$ cat config.mk
export PLATFORM = asap7
export DESIGN_NAME = maxpool_tuser_sequencer_flat
export DESIGN_NICKNAME = d
export VERILOG_FILES = /design/src/rtl/maxpool_tuser_sequencer_if.sv /design/src/rtl/maxpool_tuser_sequencer.sv /design/src/flat_wrapper.sv
export SDC_FILE = /design/constraint.sdc
export NUM_CORES = 1
export LEC_CHECK = 0
export ABC_AREA = 1
export BUFFER_PORTS_ARGS = -buffer_cell BUFx4_ASAP7_75t_R
export CORE_AREA = 1 1 26 21.2
export CORNER = BC
export DETAILED_ROUTE_END_ITERATION = 7
export DIE_AREA = 0 0 27 22.2
export GPL_ROUTABILITY_DRIVEN = 0
export PLACE_DENSITY = 0.82
export SYNTH_ARGS = -nofsm -noshare
export SYNTH_HDL_FRONTEND = slang
export SYNTH_SLANG_ARGS = --single-unit
$ cat constraint.sdc
# times in ps, capacitances in fF
create_clock -name aclk -period 590 [get_ports aclk]
set_clock_uncertainty 15 [all_clocks]
set_input_delay 118 -clock aclk [delete_from_list [all_inputs] [get_ports aclk]]
set_output_delay 118 -clock aclk [all_outputs]
set_load 0.5 [all_outputs]
$ cat src/rtl/maxpool_tuser_sequencer_if.sv
// Configuration, input AXIS and output AXIS signals of the maxpool tuser sequencer.
// The sequencer uses the slave view; whoever feeds it and drains it uses the master view.
interface maxpool_tuser_sequencer_if #(
  parameter int DATA_W       = 256,
  parameter int KW_W         = 2,
  parameter int COLS_WIDTH   = 10,
  parameter int BLOCKS_WIDTH = 10
);
  logic                    cfg_valid;
  logic                    cfg_ready;
  logic [KW_W-1:0]         cfg_kw;
  logic [COLS_WIDTH-1:0]   cfg_cols;
  logic [BLOCKS_WIDTH-1:0] cfg_blocks;
  logic                    s_axis_tvalid;
  logic                    s_axis_tready;
  logic [DATA_W-1:0]       s_axis_tdata;
  logic                    m_axis_tvalid;
  logic                    m_axis_tready;
  logic [DATA_W-1:0]       m_axis_tdata;
  logic [2:0]              m_axis_tuser;
  logic                    m_axis_tlast;

  modport slave (
    input  cfg_valid, cfg_kw, cfg_cols, cfg_blocks, s_axis_tvalid, s_axis_tdata, m_axis_tready,
    output cfg_ready, s_axis_tready, m_axis_tvalid, m_axis_tdata, m_axis_tuser, m_axis_tlast
  );

  modport master (
    output cfg_valid, cfg_kw, cfg_cols, cfg_blocks, s_axis_tvalid, s_axis_tdata, m_axis_tready,
    input  cfg_ready, s_axis_tready, m_axis_tvalid, m_axis_tdata, m_axis_tuser, m_axis_tlast
  );
endinterface

$ cat src/rtl/maxpool_tuser_sequencer.sv
// Per-layer controller ahead of the maxpool engine: registers the conv stream,
// stamps tuser (NOT_MAX/MAX/1X1) from k/c/b counters and marks the final beat with tlast.
//   state   | meaning
//   S_IDLE  | waiting for a layer config, input stalled
//   S_RUN   | passing beats, counting k/c/b
//   S_FLUSH | final beat taken, waiting for it to leave the output register
module maxpool_tuser_sequencer #(
  parameter int UNITS        = 8,
  parameter int GROUPS       = 2,
  parameter int WORD_WIDTH   = 8,
  parameter int KERNEL_W_MAX = 3,
  parameter int COLS_WIDTH   = 10,
  parameter int BLOCKS_WIDTH = 10,
  parameter int I_IS_NOT_MAX = 0,
  parameter int I_IS_MAX     = 1,
  parameter int I_IS_1X1     = 2
) (
  input  logic                           aclk,
  input  logic                           aresetn,
  maxpool_tuser_sequencer_if.slave       bus,
  output logic                           cfg_err,
  output logic                           busy,
  output logic                           done
);
  localparam int KW_W   = $clog2(KERNEL_W_MAX + 1);
  localparam int DATA_W = GROUPS * UNITS * 2 * WORD_WIDTH;

  typedef enum logic [1:0] {S_IDLE, S_RUN, S_FLUSH} state_t;

  state_t                  state_q, state_d;
  logic                    alive_q;
  logic [KW_W-1:0]         kw_q, k_q;
  logic [COLS_WIDTH-1:0]   cols_q, c_q;
  logic [BLOCKS_WIDTH-1:0] blocks_q, b_q;
  logic                    mv_q, last_q, err_q, done_q;
  logic [DATA_W-1:0]       data_q;
  logic [2:0]              user_q, user_c;
  logic                    cfg_ready_c, s_ready_c, busy_c;
  logic                    cfg_hs, cfg_bad, s_hs, m_hs;
  logic                    k_wrap, c_wrap, b_wrap, beat_last;
  logic [KW_W:0]           kw_ext;

  assign kw_ext    = {1'b0, bus.cfg_kw};
  assign cfg_hs    = bus.cfg_valid && cfg_ready_c;
  assign cfg_bad   = (bus.cfg_kw == '0) || (kw_ext > (KW_W+1)'(KERNEL_W_MAX)) ||
                     (bus.cfg_cols == '0) || (bus.cfg_blocks == '0);
  assign s_hs      = bus.s_axis_tvalid && s_ready_c;
  assign m_hs      = mv_q && bus.m_axis_tready;
  assign k_wrap    = (k_q == kw_q - KW_W'(1));
  assign c_wrap    = (c_q == cols_q - COLS_WIDTH'(1));
  assign b_wrap    = (b_q == blocks_q - BLOCKS_WIDTH'(1));
  assign beat_last = k_wrap && c_wrap && b_wrap;

  always_ff @(posedge aclk or negedge aresetn) begin
    if (!aresetn) begin
      state_q <= S_IDLE;
      alive_q <= 1'b0;
    end else begin
      state_q <= state_d;
      alive_q <= 1'b1;
    end
  end

  always_comb begin
    state_d = state_q;
    case (state_q)
      S_IDLE:  if (cfg_hs && !cfg_bad) state_d = S_RUN;
      S_RUN:   if (s_hs && beat_last) state_d = S_FLUSH;
      S_FLUSH: if (m_hs && last_q) state_d = S_IDLE;
      default: state_d = S_IDLE;
    endcase
  end

  // alive_q keeps cfg_ready low while reset is held so every output reads 0
  always_comb begin
    cfg_ready_c = 1'b0;
    s_ready_c   = 1'b0;
    busy_c      = 1'b0;
    case (state_q)
      S_IDLE:  cfg_ready_c = alive_q;
      S_RUN: begin
        busy_c    = 1'b1;
        s_ready_c = !mv_q || bus.m_axis_tready;
      end
      S_FLUSH: busy_c = 1'b1;
      default: ;
    endcase
  end

  always_comb begin
    user_c               = '0;
    user_c[I_IS_1X1]     = (kw_q == KW_W'(1));
    user_c[I_IS_MAX]     = k_wrap;
    user_c[I_IS_NOT_MAX] = !k_wrap;
  end

  always_ff @(posedge aclk or negedge aresetn) begin
    if (!aresetn) begin
      kw_q     <= '0;
      cols_q   <= '0;
      blocks_q <= '0;
      k_q      <= '0;
      c_q      <= '0;
      b_q      <= '0;
    end else if (cfg_hs && !cfg_bad) begin
      kw_q     <= bus.cfg_kw;
      cols_q   <= bus.cfg_cols;
      blocks_q <= bus.cfg_blocks;
      k_q      <= '0;
      c_q      <= '0;
      b_q      <= '0;
    end else if (s_hs) begin
      k_q <= k_wrap ? '0 : k_q + KW_W'(1);
      if (k_wrap) c_q <= c_wrap ? '0 : c_q + COLS_WIDTH'(1);
      if (k_wrap && c_wrap) b_q <= b_wrap ? '0 : b_q + BLOCKS_WIDTH'(1);
    end
  end

  // a load while draining simply overwrites, so back-to-back beats leave no bubble
  always_ff @(posedge aclk or negedge aresetn) begin
    if (!aresetn) begin
      mv_q   <= 1'b0;
      data_q <= '0;
      user_q <= '0;
      last_q <= 1'b0;
      err_q  <= 1'b0;
      done_q <= 1'b0;
    end else begin
      if (s_hs) begin
        mv_q   <= 1'b1;
        data_q <= bus.s_axis_tdata;
        user_q <= user_c;
        last_q <= beat_last;
      end else if (m_hs) begin
        mv_q   <= 1'b0;
        user_q <= '0;
        last_q <= 1'b0;
      end
      err_q  <= cfg_hs && cfg_bad;
      done_q <= (state_q == S_FLUSH) && m_hs && last_q;
    end
  end

  assign bus.cfg_ready     = cfg_ready_c;
  assign bus.s_axis_tready = s_ready_c;
  assign bus.m_axis_tvalid = mv_q;
  assign bus.m_axis_tdata  = data_q;
  assign bus.m_axis_tuser  = user_q;
  assign bus.m_axis_tlast  = last_q;
  assign cfg_err           = err_q;
  assign busy              = busy_c;
  assign done              = done_q;
endmodule
$ cat src/flat_wrapper.sv
// flat-port wrapper written by rule: the top's interface ports become plain ports
module maxpool_tuser_sequencer_flat 
#(
  parameter int UNITS        = 8,
  parameter int GROUPS       = 2,
  parameter int WORD_WIDTH   = 8,
  parameter int KERNEL_W_MAX = 3,
  parameter int COLS_WIDTH   = 10,
  parameter int BLOCKS_WIDTH = 10,
  parameter int I_IS_NOT_MAX = 0,
  parameter int I_IS_MAX     = 1,
  parameter int I_IS_1X1     = 2
)
  (aclk, aresetn, cfg_err, busy, done, bus_cfg_valid, bus_cfg_kw, bus_cfg_cols, bus_cfg_blocks, bus_s_axis_tvalid, bus_s_axis_tdata, bus_m_axis_tready, bus_cfg_ready, bus_s_axis_tready, bus_m_axis_tvalid, bus_m_axis_tdata, bus_m_axis_tuser, bus_m_axis_tlast);
  maxpool_tuser_sequencer_if #(.COLS_WIDTH(COLS_WIDTH), .BLOCKS_WIDTH(BLOCKS_WIDTH)) bus_i ();
  input  logic aclk;
  input  logic aresetn;
  output logic cfg_err;
  output logic busy;
  output logic done;
  input wire logic [$bits(bus_i.cfg_valid)-1:0] bus_cfg_valid;
  input wire logic [$bits(bus_i.cfg_kw)-1:0] bus_cfg_kw;
  input wire logic [$bits(bus_i.cfg_cols)-1:0] bus_cfg_cols;
  input wire logic [$bits(bus_i.cfg_blocks)-1:0] bus_cfg_blocks;
  input wire logic [$bits(bus_i.s_axis_tvalid)-1:0] bus_s_axis_tvalid;
  input wire logic [$bits(bus_i.s_axis_tdata)-1:0] bus_s_axis_tdata;
  input wire logic [$bits(bus_i.m_axis_tready)-1:0] bus_m_axis_tready;
  output wire logic [$bits(bus_i.cfg_ready)-1:0] bus_cfg_ready;
  output wire logic [$bits(bus_i.s_axis_tready)-1:0] bus_s_axis_tready;
  output wire logic [$bits(bus_i.m_axis_tvalid)-1:0] bus_m_axis_tvalid;
  output wire logic [$bits(bus_i.m_axis_tdata)-1:0] bus_m_axis_tdata;
  output wire logic [$bits(bus_i.m_axis_tuser)-1:0] bus_m_axis_tuser;
  output wire logic [$bits(bus_i.m_axis_tlast)-1:0] bus_m_axis_tlast;
  assign bus_i.cfg_valid = bus_cfg_valid;
  assign bus_i.cfg_kw = bus_cfg_kw;
  assign bus_i.cfg_cols = bus_cfg_cols;
  assign bus_i.cfg_blocks = bus_cfg_blocks;
  assign bus_i.s_axis_tvalid = bus_s_axis_tvalid;
  assign bus_i.s_axis_tdata = bus_s_axis_tdata;
  assign bus_i.m_axis_tready = bus_m_axis_tready;
  assign bus_cfg_ready = bus_i.cfg_ready;
  assign bus_s_axis_tready = bus_i.s_axis_tready;
  assign bus_m_axis_tvalid = bus_i.m_axis_tvalid;
  assign bus_m_axis_tdata = bus_i.m_axis_tdata;
  assign bus_m_axis_tuser = bus_i.m_axis_tuser;
  assign bus_m_axis_tlast = bus_i.m_axis_tlast;
  maxpool_tuser_sequencer #(.UNITS(UNITS), .GROUPS(GROUPS), .WORD_WIDTH(WORD_WIDTH), .KERNEL_W_MAX(KERNEL_W_MAX), .COLS_WIDTH(COLS_WIDTH), .BLOCKS_WIDTH(BLOCKS_WIDTH), .I_IS_NOT_MAX(I_IS_NOT_MAX), .I_IS_MAX(I_IS_MAX), .I_IS_1X1(I_IS_1X1)) u_core (.aclk(aclk), .aresetn(aresetn), .bus(bus_i), .cfg_err(cfg_err), .busy(busy), .done(done));
endmodule
$ cat asap7_excerpts/config.mk
# Some lines of asap7/config.mk
# A value set with ?= is a default, which the design's own settings replace.
export DONT_USE_CELLS          = *x1p*_ASAP7* *xp*_ASAP7*
export DONT_USE_CELLS          += SDF* ICG*
export PLACE_DENSITY ?= 0.60
export MIN_ROUTING_LAYER       ?= M2
export MIN_CLK_ROUTING_LAYER   ?= M4
export MAX_ROUTING_LAYER       ?= M7
$ cat asap7_excerpts/tech.lef
# Some lines of asap7/lef/asap7_tech_1x_201209.lef
LAYER M2
  TYPE ROUTING ;
  DIRECTION HORIZONTAL ;
  WIDTH 0.018 ;
  PITCH 0.045 0.036 ;
END M2
LAYER M3
  TYPE ROUTING ;
  DIRECTION VERTICAL ;
  PITCH 0.036 ;
  WIDTH 0.018 ;
END M3
LAYER M4
  TYPE ROUTING ;
  DIRECTION HORIZONTAL ;
  PITCH 0.048 ;
  WIDTH 0.024 ;
END M4
LAYER M5
  TYPE ROUTING ;
  DIRECTION VERTICAL ;
  PITCH 0.048 ;
  WIDTH 0.024 ;
END M5
LAYER M6
  TYPE ROUTING ;
  DIRECTION HORIZONTAL ;
  PITCH 0.064 ;
  WIDTH 0.032 ;
END M6
LAYER M7
  TYPE ROUTING ;
  DIRECTION VERTICAL ;
  PITCH 0.064 ;
  WIDTH 0.032 ;
  TYPE ROUTING ;
  DIRECTION VERTICAL ;
END M7
# Some lines of asap7/lef/asap7sc7p5t_28_R_1x_220121a.lef
SITE asap7sc7p5t
  CLASS CORE ;
  SIZE 0.054 BY 0.270 ;
END asap7sc7p5t
$ cat asap7_excerpts/setRC.tcl
# Some lines of asap7/setRC.tcl
# kohm/um and fF/um, for estimates until the routed wires are extracted.
set_layer_rc -layer M2 -resistance 4.62311E-02 -capacitance 1.84542E-01
set_layer_rc -layer M3 -resistance 3.63251E-02 -capacitance 1.53955E-01
set_layer_rc -layer M4 -resistance 2.03083E-02 -capacitance 1.89434E-01
set_layer_rc -layer M5 -resistance 1.93005E-02 -capacitance 1.71593E-01
set_layer_rc -layer M6 -resistance 1.18619E-02 -capacitance 1.76146E-01
set_layer_rc -layer M7 -resistance 1.25311E-02 -capacitance 1.47030E-01
set_wire_rc -signal -resistance 3.23151E-02 -capacitance 1.73323E-01
set_wire_rc -clock -resistance 5.13971E-02 -capacitance 1.44549E-01
$ cat asap7_excerpts/cells.lib
/* Excerpt of the cell library that the flow read, with its values unchanged. Cells: for some kinds
   of gate, the type with the most instances after synthesis of the first run. Some cells of the
   worst setup path after layout of the first run are included. Some of that path's arcs have their
   delay table, in full. Units and nominal conditions, the same in each file, are given once.
   Everything else is left out. */
/* asap7/lib/NLDM/asap7sc7p5t_AO_RVT_FF_nldm_211120.lib.gz */
library (asap7sc7p5t_AO_RVT_FF_nldm_211120) {
  delay_model : table_lookup;
  capacitive_load_unit (1,ff);
  leakage_power_unit : "1pW";
  time_unit : "1ps";
  voltage_unit : "1V";
  nom_temperature : 0;
  nom_voltage : 0.77;
  operating_conditions (PVT_0P77V_0C) {
    process : 1;
    temperature : 0;
    voltage : 0.77;
  }
  cell (AO21x1_ASAP7_75t_R) {
    area : 0.08748;
    leakage_power () {
      value : 82.0151;
    }
    pin (Y) {
      direction : output;
      function : "(A1 * A2) + (B)";
    }
    pin (A1) {
      direction : input;
      capacitance : 0.620008;
    }
    pin (A2) {
      direction : input;
      capacitance : 0.634173;
    }
    pin (B) {
      direction : input;
      capacitance : 0.634463;
    }
  }
}
/* asap7/lib/NLDM/asap7sc7p5t_INVBUF_RVT_FF_nldm_220122.lib.gz */
library (asap7sc7p5t_INVBUF_RVT_FF_nldm_211120) {
  lu_table_template (delay_template_7x7_x1) {
    variable_1 : input_net_transition;
    variable_2 : total_output_net_capacitance;
  }
  cell (BUFx16f_ASAP7_75t_R) {
    area : 0.32076;
    pin (Y) {
      direction : output;
      function : "A";
      timing () {
        related_pin : "A";
        timing_sense : positive_unate;
        timing_type : combinational;
        cell_fall (delay_template_7x7_x1) {
          index_1 ("5, 10, 20, 40, 80, 160, 320");
          index_2 ("11.52, 23.04, 46.08, 92.16, 184.32, 368.64, 737.28");
          values ( \
            "15.4053, 17.999, 22.4771, 30.6603, 46.48, 77.8722, 140.54", \
            "17.0879, 19.6877, 24.1562, 32.3542, 48.1781, 79.5709, 142.238", \
            "20.2969, 22.8944, 27.3679, 35.5631, 51.3847, 82.7892, 145.46", \
            "25.4701, 28.1617, 32.7089, 40.966, 56.8018, 88.1739, 150.842", \
            "32.6718, 35.5343, 40.2297, 48.6164, 64.4996, 96.0238, 158.592", \
            "42.729, 45.7778, 50.755, 59.3218, 75.3226, 106.664, 169.523", \
            "56.9283, 60.3808, 65.7906, 74.7823, 90.9031, 122.372, 184.651" \
          );
        }
      }
    }
    pin (A) {
      direction : input;
      capacitance : 2.5975;
    }
  }
  cell (INVx1_ASAP7_75t_R) {
    area : 0.04374;
    leakage_power () {
      value : 32.6162;
    }
    pin (Y) {
      direction : output;
      function : "!A";
    }
    pin (A) {
      direction : input;
      capacitance : 0.683716;
    }
  }
}
/* asap7/lib/NLDM/asap7sc7p5t_SIMPLE_RVT_FF_nldm_211120.lib.gz */
library (asap7sc7p5t_SIMPLE_RVT_FF_nldm_250407) {
  lu_table_template (delay_template_7x7) {
    variable_1 : input_net_transition;
    variable_2 : total_output_net_capacitance;
  }
  cell (NOR2x1_ASAP7_75t_R) {
    area : 0.08748;
    cell_leakage_power : 45.8729;
    leakage_power () {
      value : 45.8729;
    }
    pin (Y) {
      direction : output;
      function : "(!A * !B)";
      timing () {
        related_pin : "B";
        timing_sense : negative_unate;
        timing_type : combinational;
        cell_rise (delay_template_7x7) {
          index_1 ("5, 10, 20, 40, 80, 160, 320");
          index_2 ("0.72, 1.44, 2.88, 5.76, 11.52, 23.04, 46.08");
          values ( \
            "5.97304, 7.93538, 11.7201, 19.1487, 33.8854, 63.3077, 122.093", \
            "7.35075, 9.4301, 13.2457, 20.7021, 35.4657, 64.9064, 123.721", \
            "9.11875, 11.9025, 16.3684, 23.8618, 38.6546, 68.128, 126.977", \
            "11.4874, 15.1058, 20.9371, 30.0901, 45.1159, 74.5354, 133.43", \
            "14.5919, 19.3293, 27.0275, 39.0425, 57.5385, 87.6138, 146.398", \
            "18.7822, 24.9336, 34.8863, 50.7146, 75.1764, 112.421, 172.605", \
            "24.3169, 32.3296, 45.2711, 65.9873, 98.0907, 147.468, 222.148" \
          );
        }
      }
    }
    pin (A) {
      direction : input;
      capacitance : 1.08944;
    }
    pin (B) {
      direction : input;
      capacitance : 1.10419;
    }
  }
}
/* asap7/lib/NLDM/asap7sc7p5t_SEQ_RVT_FF_nldm_220123.lib */
library (asap7sc7p5t_SEQ_RVT_FF_nldm_220123) {
  lu_table_template (delay_template_7x7) {
    variable_1 : input_net_transition;
    variable_2 : total_output_net_capacitance;
  }
  cell (DFFASRHQNx1_ASAP7_75t_R) {
    area : 0.37908;
    leakage_power () {
      value : 190.671;
    }
    pin (QN) {
      direction : output;
      function : "IQN";
      timing () {
        related_pin : "CLK";
        timing_sense : non_unate;
        timing_type : rising_edge;
        cell_rise (delay_template_7x7) {
          index_1 ("5, 10, 20, 40, 80, 160, 320");
          index_2 ("0.72, 1.44, 2.88, 5.76, 11.52, 23.04, 46.08");
          values ( \
            "36.9439, 40.4758, 46.3054, 55.9834, 72.4464, 103.23, 163.707", \
            "38.459, 42.001, 47.8334, 57.5094, 74.0094, 104.727, 165.441", \
            "41.1668, 44.7092, 50.5411, 60.2201, 76.7139, 107.432, 168.159", \
            "45.1073, 48.6359, 54.4694, 64.1477, 80.6348, 111.372, 172.001", \
            "50.24, 53.786, 59.6159, 69.2883, 85.7843, 116.456, 177.253", \
            "56.9003, 60.432, 66.263, 75.9417, 92.3965, 123.158, 183.723", \
            "64.9872, 68.507, 74.3301, 83.9773, 100.474, 131.281, 191.669" \
          );
        }
      }
    }
    pin (CLK) {
      direction : input;
      capacitance : 0.503152;
    }
    pin (D) {
      direction : input;
      capacitance : 0.623429;
    }
    pin (RESETN) {
      direction : input;
      capacitance : 0.802909;
    }
    pin (SETN) {
      direction : input;
      capacitance : 1.16446;
    }
    ff (IQN,IQNN) {
      clear : "!SETN";
      clocked_on : "CLK";
      next_state : "!D";
      preset : "!RESETN";
    }
  }
}
Cells and area after synthesis of the first run, for the excerpt's cell types
{ "synth_cells_by_type": {"columns": ["lib_cell", "count", "area_um2"], "rows": [
  ["INVx1", 327, 14.303],
  ["NOR2x1", 317, 27.731],
  ["DFFASRHQNx1", 310, 117.515],
  ["AO21x1", 291, 25.457],
  ["other types (29)", 334, 37.106],
  ["all cells", 1579, 222.112]
]} }

Slew, load and delay along the final worst setup path of the first run
With extracted wires. A load is pins plus wire; the timer also models wire resistance, so a delay can differ from the table's value at that load.
{ "layout_launch": {"path_type": "register to register", "launch_clock_arrival_ps": 66.9} }
{ "layout_arcs": {"columns": ["lib_cell", "arc", "edges", "wire_delay_in_ps", "in_slew_ps", "fanout", "load_cap_fF", "arc_delay_ps"], "rows": [
  ["DFFASRHQNx1", "CLK -> QN", "rise -> rise", 0.0, 12.9, 4, 3.35, 50.1],
  ["INVx1", "A -> Y", "rise -> fall", 0.2, 30.5, 1, 1.12, 10.2],
  ["NAND2x1", "B -> Y", "fall -> rise", 0.1, 12.5, 3, 4.48, 18.7],
  ["AO21x1", "B -> Y", "rise -> rise", 1.1, 35.1, 2, 3.09, 22.6],
  ["NOR2x2", "B -> Y", "rise -> fall", 0.3, 21.9, 13, 14.77, 24.2],
  ["BUFx6f", "A -> Y", "fall -> fall", 6.4, 49.2, 61, 63.33, 26.8],
  ["BUFx16f", "A -> Y", "fall -> fall", 43.4, 145.8, 62, 61.37, 42.9],
  ["NOR2x1", "B -> Y", "fall -> rise", 38.7, 124.2, 1, 0.73, 16.9],
  ["AO21x1", "B -> Y", "rise -> rise", 0.1, 24.1, 1, 1.10, 15.6]
]} }
{ "layout_capture": {"arrival_time_ps": 385.5, "required_ps": 624.3, "path_slack_ps": 238.8} }

==> results.md, run 1 <==
Global route:
- Across every metal layer, demand over resource in global routing totals 11.3%.
- The first global-routing pass estimated 8670 µm of wire.
- The via count of the first global-routing pass is 15.1k.
- The total overflow left after global routing is 0.
- The maximum number of pins on one net before global-route repair is 127.

Power:
- The proportion of power drawn by combinational gates is 45.4%.
- The sequential power share is 37.2%.
- In this run the power density over the cells is 11,100 mW/mm².
- VDD sags by at most 3.57 mV.
- The clock network is responsible for 17.4% of the overall power.
- The reported net switching power is 1.17 mW.
- Cell internal power was estimated by the tool at 2.14 mW.
- Net switching is 35.5% of the power.
- The analysis attributes to cell leakage a power of 141 nW.

Drt:
- The DRC marker count from the first detailed-route iteration is 445.
- The first detailed-routing pass ran for 4 iterations.
- After detailed routing, the average wire length per cell comes to 2.26 µm.
- The number of antenna-violating nets in the routed design is 0.
- The overall via count from detail_route is 16.4k.
- The routed design has 5760 µm of wire.
- The remaining design rule violation count is 0.
- The via count normalized by instance count is 6.42.

Clock network:
- The quantity of gates resized following cts is 0.
- The clock slew seen by the registers of the worst setup and hold paths is 14 ps.
- TritonCTS built the clock tree.
- In this run the number of H-tree levels came out at 1.
- The clock sink count is 310.
- The post-cts hold buffer count is 0.
- In this run the clock root is driven by a BUFx8.
- The buffer depth of the longest clock path is 3.
- The worst-skew pair later-pin latency is 68 ps.
- In this run the post-CTS setup repair buffer count came out at 0.
- In this run, CTS created clock tree buffers numbering 17.

Timing:
- The count of final hold-check violations is 0.
- At the pin with the least slew margin, the transition time is 338 ps.
- The final critical path takes up 59.5% of the cycle.
- Setup repair after global routing left no endpoint under its margin.
- The aggregate negative setup slack is 0 ps.
- The worst path needs 351 ps of the cycle, external delays included.
- Timing would allow up to 2850 MHz.
- The number of max-slew violations in the final report came to 71.
- The relative max-transition margin is -5.53%.
- The number of setup violations in the final report is 0.

Synthesis:
- The number of distinct library cell variants in the gate-level netlist after synthesis is 33.
- In this run the cell area of the synthesized design comes to 222 µm².
- The most common cell in the netlist is INVx1.
- The count of warnings emitted by yosys is 1.
- The proportion of synthesized flip-flops having asynchronous set or reset is 100%.
- A synthesized cell averages 0.141 µm².
- The fraction of synthesized cell area taken by the top area cell type is 52.9%.
- The adder-cell area share of the yosys netlist is 0%.
- Sorting the synthesized cells by area gives the leading types as DFFASRHQNx1 (53%), NOR2x1 (12%), AO21x1 (11%).
- The cell count after synthesis came out at 1,579.
- By count the netlist is led by INVx1 (327), NOR2x1 (317), DFFASRHQNx1 (310).
- The synthesized netlist devotes 15.9% of its cell area to compound gates.
- By area, the combinational part of the netlist is dominated by simple AND/OR/NAND/NOR gates.
- In this run, synthesis produced a sequential element count of 310.
- For this run, the register share of the synthesized area comes to 52.9%.
- The post-synthesis simple-gate area fraction is 19.4%.
- The post-synthesis xor/xnor area fraction is 2.47%.
- The dominant register cell in the synthesized netlist is DFFASRHQNx1.
- Of all cell types, the one taking the most synthesized area is DFFASRHQNx1.

Worst setup path:
- At the worst endpoint, the arrival time is 385 ps.
- The worst setup path is launched from a flop.
- The setup path with the least slack is of type flop to flop.
- The kind of capture point of the worst setup path is a flop.
- The data required time of the worst path is 624 ps.
- The worst-path maximum fanout is 62.

Layout:
- The final design utilization is 59.8%.
- Cells with a size suffix above 1 make up 27.9% of the layout.
- The net count of the finished layout is 2,676.
- The flip-flop and latch area is 118 µm².
- The number of filler instances in the final layout is 2,438.
- The synthesis-to-layout area growth is 34.2%.
- Summing all multi-input logic gate instances after layout gives 83.8 µm².
- The number of diodes is 0.

Die:
- The core region is 498 µm².
- Once the floorplan was initialized, standard cells occupied 44.6% of the core.
- Measured along the x axis, the die boundary spans 27 µm.
- The die footprint is 599 µm².
- The site row count is 74.
- The vertical extent of the die is 22.2 µm.
- The boundary pin count is 549.

Run:
- Max-cap violations in this run came to 0.

Place:
- Summed over all nets, the half-perimeter wirelength after detailed placement is 4570 µm.
- The count of buffers added on input and output ports is 548.

Status:
- The final reports fail on max-slew violations.
- The run finished, with violations left.

Hold path:
- The worst hold path belongs to the class flop to flop.
[power groups by stage]
| stage | logic, mW | registers [mW] | clock network [mW] |
|---|---|---|---|
| final | 1.51 | 1.23 | 0.576 |
| after floorplan | 1.00 | 1.20 | 0 |
| after CTS | 1.50 | 1.23 | 0.579 |
| after global routing | 1.57 | 1.25 | 0.601 |
| after global placement | 1.48 | 1.24 | 0 |
| after detailed placement | 1.50 | 1.25 | 0 |
[routing by layer]
metal	track usage [%]	wire (µm)
M4	6.33	945
M6	0	0
M3	21.6	2580
M7	0	0
M5	4.22	444
M2	24.1	1780
[layout by cell type (no fill, tap or decap), types with 2 or more instances in the layout]
cell         count
BUFx12           2
INVx1          327
OR4x1            4
OAI22x1          2
AND4x1           3
XNOR2x2          7
INVx4            2
NOR2x1         316
NOR2x2          12
AO21x1         291
TIEHIx1        311
DFFASRHQNx1    310
OR2x2            2
AOI21x1         21
XOR2x2          24
AND3x1          12
BUFx3            5
INVx2            3
AOI211x1         2
NAND2x1         46
OAI21x1         54
NAND2x2          6
NAND3x1         18
XOR2x1           3
BUFx8            6
AND2x2          24
NOR3x1          10
BUFx4          547
BUFx16f         15
INVx3            4
BUFx6f           7
[metrics by stage]
stage	cells	cell area, µm²	hold slack, ps	power (mW)	setup WS, ps
floorplan	1889	236	29.9	2.21	290
global placement	2521	291	32.8	2.72	202
detailed placement	2521	291	34.3	2.75	202
CTS	2550	298	34.8	3.32	255
global route	2551	298	36.1	3.42	241
finish	2551	298	34.6	3.31	239
[state kept, by name (all words and copies together), names as in the netlist, 2 cells and up]
signal and cells:
u_core.cols_q 10, u_core.b_q 10, u_core.kw_q 2, u_core.c_q 10, u_core.bus.m_axis_tuser 3, u_core.bus.m_axis_tdata 256, u_core.blocks_q 10, u_core.state_q 2
u_core.k_q 2
[worst paths after layout]
path	startpoint	to	slack, ps	depth (start not counted)
max	u_core.state_q[0]	u_core.bus.m_axis_tdata[40]	239	8
min	u_core.bus.m_axis_tuser[2]	u_core.bus.m_axis_tuser[2]	35	2
max reg2reg	u_core.state_q[0]	u_core.bus.m_axis_tdata[40]	239	8
min reg2reg	u_core.bus.m_axis_tuser[2]	u_core.bus.m_axis_tuser[2]	35	2
max in group asynchronous	aresetn	u_core.bus.m_axis_tdata[16]	338	2
min in group asynchronous	aresetn	u_core.bus.m_axis_tdata[79]	35	1
[final cells by class]
cell class                      count  share of cell area (%)
Multi-Input combinational cell    861                    28.1
Sequential cell                   310                    39.4
Tie cell                          311                    4.56
Clock inverter                      6                   0.186
Clock buffer                       23                    2.04
Inverter                          332                    4.91
Tap cell                          148                    1.45
Timing Repair Buffer              560                    19.3
[cell families (layout without fill, tap and decap cells)]
family | after synthesis | after routing
and+or+nand+nor | 454 | 454
other | 1 | 311
DFF | 310 | 310
xor gates and xnor gates | 34 | 34
AOI/OAI and AO/OA | 373 | 373
buffers and inverters | 407 | 921
[worst max-delay path, cell delays in order, from the launching register on]
cell and delay (ps):
DFFASRHQNx1 50, INVx1 10, NAND2x1 19, AO21x1 23
NOR2x2 24, BUFx6f 27, BUFx16f 43, NOR2x1 17
AO21x1 16
Power figures use the tool's default switching activity.
==> inputs of run 2 (changes only) <==
Clock period 590 ps to 340 ps, I/O delays scaled along.
==> run 2 against run 1 <==
Against the previous run: the flow finishes with violations (negative hold slack); worst hold slack worse by 39 ps; global-route usage up 0.32 points; die area did not move; critical endpoint is now u_core.c_q[5]; core utilization grew 2.3 points; combinational power is 75% higher.
==> results.md, run 2 (synthesized netlist as in run 1, its figures left out) <==
Worst setup path:
- The sort of element at the start of the critical path is a flop.
- The highest-delay cell along the critical path is DFFASRHQNx1.
- The signal on the critical path passes through NAND2x2, NOR2x2, XOR2x1, XOR2x1, NOR2x1, NAND2x1, OAI21x1, NAND2x2, INVx4, NOR2x2.
- The worst setup path is captured at a flop.
- The worst-path maximum fanout is 12 (-81%).
- Grouping stages by cell kind, the critical path spends the most delay in simple AND/OR/NAND/NOR gates.
- The largest incremental delay on the critical path was 67 ps (+17 ps).
- The sum of buffers and inverters on the critical path is 1 (-2).
- The data required time of the worst path is 376 ps (-248 ps).
- The startpoint-to-endpoint class of the critical path is flop to flop.
- The data arrival at the endpoint of the critical path is 340 ps (-45 ps).

Layout:
- The share of cells above drive strength 1 was 32.0% (+4.1 points).
- The footprint of the multi-input gates came to 83.8 µm² (unchanged).
- The design area is 310 µm² (+3.9%).
- The number of flip-flops in the largest register was 256 (unchanged).
- In the layout the commonest cells are BUFx4 (547), INVx1 (327), NOR2x1 (316), TIEHIx1 (311), DFFASRHQNx1 (310).
- The most common cell after layout, fill and taps aside is BUFx4.
- The flip-flop and latch area was 118 µm² (unchanged).
- The number of filler instances in the final layout is 2,224 (-8.8%).
- The final net count was 2,820 (+5.4%).
- The final cell count without fillers came to 2,696 (+5.7%).
- The number of diodes is 0 (unchanged).
- The final design utilization is 62.2% (+2.3 points).
- The synthesis-to-layout area growth is 39.5%.

Place:
- The placed wire-length estimate is 4740 µm (+3.7%).
- The count of input and output buffers is 548 (unchanged).
- The worst slack after detailed placement came to 39.2 ps (-162 ps).
- The number of placed cells counting well taps was 2,537 (+0.63%).
- The post-detailed-placement cell area is 293 µm² (+0.58%).

Timing:
- The number of max-slew violations in the final report is 0 (-100%).
- The smallest setup slack after layout came to 35.7 ps (-203 ps).
- Setup repair after global routing left no endpoint under its margin.
- The final worst-path cycle share is 89.5% (+30 points).
- The minimum hold slack is -3.91 ps (-38.5 ps).
- The aggregate negative setup slack is 0 ps (unchanged).
- The count of final hold-check violations came to 1 (+1).
- The maximum clock rate came to 3290 MHz (+15%).
- The final critical path time including I/O delays and setup was 304 ps (-46.9 ps).
- The relative max-transition margin is 18.1% (+24 points).
- The slew of the pin with the lowest slew margin is 262 ps (-75.7 ps).
- The number of setup violations in the final report is 0 (unchanged).

Drt:
- The detail-routed net length per standard cell is 2.21 µm (-1.9%).
- The number of antenna-violating nets in the routed design is 0 (unchanged).
- The overall via count from detail_route is 17.2k (+5.3%).
- The DRC marker count from the first detailed-route iteration is 511 (+15%).
- The length of the first detailed-routing pass in iterations came to 4 (unchanged).
- The remaining design rule violation count is 0 (unchanged).
- The final routed wirelength across all metal layers is 5970 µm (+3.7%).
- The via count normalized by instance count is 6.39 (-0.39%).

Die:
- The vertical extent of the die was 22.2 µm (unchanged).
- The boundary pin count is 549 (unchanged).
- The site row count is 74 (unchanged).
- The chip width is 27 µm (unchanged).
- The core region area is 498 µm² (unchanged).
- The die footprint is 599 µm² (unchanged).
- The initial core utilization is 44.6% (unchanged).

Clock network:
- The number of clock buffers inserted by TritonCTS is 17 (unchanged).
- The clock sink count came to 310 (unchanged).
- Clock tree synthesis selected as its root buffer the cell BUFx8.
- TritonCTS built the clock tree.
- The clock slew seen by the registers of the worst setup and hold paths came to 14 ps (about the same).
- The buffer depth of the longest clock path is 3 (unchanged).
- The worst-skew pair later-pin latency is 68 ps (about the same).
- The number of buffers inserted to repair setup after CTS was 0 (unchanged).
- The H-tree level count is 1 (unchanged).

Hold path:
- In this run the worst hold path is classified as primary input to asynchronous set/reset pin.

Status:
- The final reports fail on negative hold slack.
- The flow ran to the end, but the final reports show violations.

Global route:
- The maximum number of pins on one net before global-route repair is 91 (-28%).
- The overall track demand over capacity in global routing is 11.6% (+0.32 points).
- The global-route wire length before repair came to 8880 µm (+2.4%).
- The via count of the first global-routing pass is 15.7k (+3.8%).
- The final global-route overflow total was 0 (unchanged).

Power:
- The total chip power is 5.85 mW (+77%).
- The power density over the cells is 18,900 mW/mm² (+70%).
- The peak ir drop on the vdd network is 5.96 mV (+67%).
- The reported leakage power came to 149 nW (+5.3%).

Run:
- The number of max-capacitance violations reported was 0 (unchanged).
[run 2: changes by cell type in the layout (fill, tap and decap cells not counted)]
cell          delta
INVx5            -1
INVx3            -2
BUFx8            -1
BUFx16f          -1
BUFx6f           +5
BUFx3           +11
BUFx12           +4
BUFx2          +129
CKINVDCx6p67     +1
[run 2: power by group]
group | total, mW | internal (mW) | switching, mW
combinational | 2.64 | 1.45 | 1.19
clock | 1.07 | 0.575 | 0.493
sequential | 2.14 | 1.76 | 0.381
[run 2: metal layers]
layer | routed length [µm] | global-route usage (%)
M5 | 355 | 3.87
M3 | 2770 | 22.4
M7 | 0 | 0
M4 | 945 | 6.19
M6 | 0 | 0
M2 | 1900 | 25.2
[run 2: worst paths after layout]
kind | slack, ps | cells past startpoint | start | end
max reg2reg | 36 | 10 | u_core.cols_q[1] | u_core.c_q[5]
min in group aclk | 2 | 2 | bus_s_axis_tdata[88] | u_core.bus.m_axis_tdata[88]
max in group asynchronous | 159 | 3 | aresetn | u_core.done
min | -4 | 2 | aresetn | u_core.bus.m_axis_tdata[86]
max | 36 | 10 | u_core.cols_q[1] | u_core.c_q[5]
min reg2reg | 34 | 2 | u_core.bus.m_axis_tuser[2] | u_core.bus.m_axis_tuser[2]
[run 2: what timing repair did]
action / CTS / global route
gates resized for setup: 0 / 0
hold endpoints to repair: 67 / 77
hold buffers: 52 / 77
[run 2: area by class of cell]
cell class	count	area share (%)
inverters	332	4.73
clock inverters	4	0.212
repair buffers	704	22.1
well taps	148	1.39
flip-flops and latches	310	37.9
clock buffers	26	2.21
multi-input cells	861	27.1
tie cells	311	4.39
==> inputs of run 3 (changes only) <==
Settings changed: RECOVER_POWER set to 50.
Clock period 340 ps to 330 ps, I/O delays scaled along.
==> run 3 against run 2 <==
Against the previous run: the run now ends clean; non-clock buffer count grew 110; routed wire length is 4.5% higher; first-iteration DRC count rose by 21%; critical path depth is the same; core utilization increased by 1.4 points; sequential power increased by 3%; clock-buffer cell count grew 1; power up 3.1%; clock power barely moved; critical path type unchanged.
==> results.md, run 3 (synthesized netlist as in run 1, its figures left out) <==
Timing:
- The aggregate negative setup slack is 0 ps (unchanged).
- The relative max-transition margin came to 13.4% (-4.7 points).
- The maximum clock rate is 3340 MHz (+1.7%).
- The slew of the pin with the lowest slew margin was 277 ps (+15.0 ps).
- The number of max-slew violations in the final report was 0 (unchanged).
- The final critical path time including I/O delays and setup is 299 ps (-5.13 ps).
- The number of setup violations in the final report is 0 (unchanged).
- The count of final hold-check violations is 0 (-1).
- The final worst-path cycle share is 90.7% (+1.2 points).
- Setup repair after global routing left no endpoint under its margin.

Layout:
- The final cell count without fillers is 2,806 (+4.1%).
- The library cell used most frequently in the layout, excluding fill and tap cells, is BUFx4.
- The synthesis-to-layout area growth is 42.7%.
- The number of flip-flops in the largest register was 256 (unchanged).
- The number of diodes was 0 (unchanged).
- In the layout the commonest cells are BUFx4 (547), INVx1 (327), NOR2x1 (316), TIEHIx1 (311), DFFASRHQNx1 (310).
- The final design utilization is 63.6% (+1.4 points).
- The design area is 317 µm² (+2.3%).
- The final net count is 2,930 (+3.9%).
- The share of cells above drive strength 1 is 34.8% (+2.8 points).

Clock network:
- The clock slew seen by the registers of the worst setup and hold paths is 14 ps (about the same).
- TritonCTS built the clock tree.
- The tree is rooted in a BUFx8.
- The number of clock buffers inserted by TritonCTS is 17 (unchanged).
- The clock sink count is 310 (unchanged).
- The H-tree level count was 1 (unchanged).
- The worst-skew pair later-pin latency is 67 ps (about the same).
- The buffer depth of the longest clock path is 3 (unchanged).

Worst setup path:
- The critical path is of the flop to flop type.
- STA classifies the critical path startpoint as a flop.
- The data arrival at the endpoint of the critical path was 336 ps (-5 ps).
- The sum of buffers and inverters on the critical path is 1 (unchanged).
- The largest incremental delay on the critical path is 65 ps (-2 ps).
- The worst setup path is captured at a flop.
- Broken down by cell family, the worst path's largest delay share belongs to simple AND/OR/NAND/NOR gates.
- Traced cell by cell, the critical path runs through NAND2x2, NOR2x2, XOR2x1, XOR2x1, NOR2x1, NAND2x1, OAI21x1, NAND2x2, INVx4, NOR2x2.
- The highest-delay cell along the critical path is DFFASRHQNx1.
- The data required time of the worst path is 367 ps (-9 ps).
- The worst-path maximum fanout is 12 (unchanged).

Status:
- The run finished with clean final reports.

Die:
- The site row count was 74 (unchanged).
- The initial core utilization is 44.6% (unchanged).
- The chip width came to 27 µm (unchanged).
- The vertical extent of the die is 22.2 µm (unchanged).
- The core region area came to 498 µm² (unchanged).
- The boundary pin count is 549 (unchanged).
- The die footprint is 599 µm² (unchanged).

Drt:
- The routed length on M3 is 2990 µm (+8.0%).
- The overall via count from detail_route is 17.8k (+3.1%).
- The length of the first detailed-routing pass in iterations is 4 (unchanged).
- The DRC marker count from the first detailed-route iteration is 618 (+21%).
- The remaining design rule violation count is 0 (unchanged).
- The via count normalized by instance count is 6.33 (-0.98%).
- The final routed wirelength across all metal layers is 6240 µm (+4.5%).
- The number of antenna-violating nets in the routed design was 0 (unchanged).
- The routed length on M4 is 952 µm (+0.74%).
- In this run the top signal layer used is M6.
- The detail-routed net length per standard cell was 2.22 µm (+0.42%).
- The routed length on M2 was 1930 µm (+1.6%).

Power:
- The peak ir drop on the vdd network is 5.96 mV (about the same).
- The reported leakage power is 153 nW (+2.7%).
- The power density over the cells is 19,000 mW/mm² (+0.73%).

Hold path:
- The class of the most critical hold timing path is primary input to flop.

Run:
- The number of max-capacitance violations reported is 0 (unchanged).

Global route:
- The via count of the first global-routing pass came to 16.4k (+4.2%).
- The global-route wire length before repair is 9180 µm (+3.3%).
- The maximum number of pins on one net before global-route repair is 85 (-6.6%).
- The final global-route overflow total is 0 (unchanged).
- The overall track demand over capacity in global routing is 11.9% (+0.31 points).

Place:
- The number of placed cells counting well taps was 2,536 (-0.039%).
- The placed wire-length estimate is 4680 µm (-1.3%).
- The post-detailed-placement cell area is 293 µm² (about the same).
- The count of input and output buffers is 548 (unchanged).
run 3: cell count changes in the layout (fill, tap and decap cells not counted):
cell	delta
BUFx2	+125
BUFx6f	-6
CKINVDCx6p67	-1
BUFx8	-1
BUFx12	-2
BUFx24	+1
BUFx3	-6
run 3: path summary, 6_finish.rpt:
path                       cells after the start  slack (ps)                       start                           end
setup / recovery                              10          31            u_core.cols_q[0]                 u_core.c_q[4]
hold / removal                                 2           2       bus_s_axis_tdata[147]  u_core.bus.m_axis_tdata[147]
setup reg to reg                              10          31            u_core.cols_q[0]                 u_core.c_q[4]
hold reg to reg                                2          33  u_core.bus.m_axis_tuser[2]    u_core.bus.m_axis_tuser[2]
max in group asynchronous                      3          93                     aresetn   u_core.bus.m_axis_tdata[40]
min in group asynchronous                      2          42                     aresetn   u_core.bus.m_axis_tdata[96]
run 3: per-stage QoR:
stage	total power [mW]	setup slack, ps	hold slack (ps)
after floorplan	3.95	75.1	29.9
after global routing	6.21	24.1	-0.602
final	6.03	30.8	2.31
after global placement	4.87	36.6	32.5
after detailed placement	4.91	32.6	32.2
after CTS	5.99	32.5	0.000187
run 3: power by group:
group          internal [mW]  switching [mW]  total [mW]  leakage, nW
clock                  0.550           0.493        1.04         6.55
combinational           1.52            1.25        2.78          111
sequential              1.81           0.395        2.21         35.3
run 3: layout make-up:
type / instances / area [µm²]
well taps: 148 / 4.32
clock buffers: 27 / 6.49
fillers: 2126 / 182
clock inverters: 3 / 0.306
repair buffers: 814 / 76.2
inverters: 332 / 14.6
multi-input cells: 861 / 83.8
flip-flops and latches: 310 / 118
tie cells: 311 / 13.6
run 3: metal layers:
metal / up-vias / GRT usage, %
M1: 6595 / -
M2: 9296 / 25.7
M3: 1485 / 23.7
M4: 387 / 6.04
M5: 2 / 3.45
M6: 0 / 0
M7: - / 0
run 3: repair_timing:
action / CTS / global route
setup endpoints to repair: 0 / 0
resized for setup: 0 / 0
hold buffers: 163 / 77
endpoints found under the hold margin: 195 / 77
setup buffers: 0 / 0
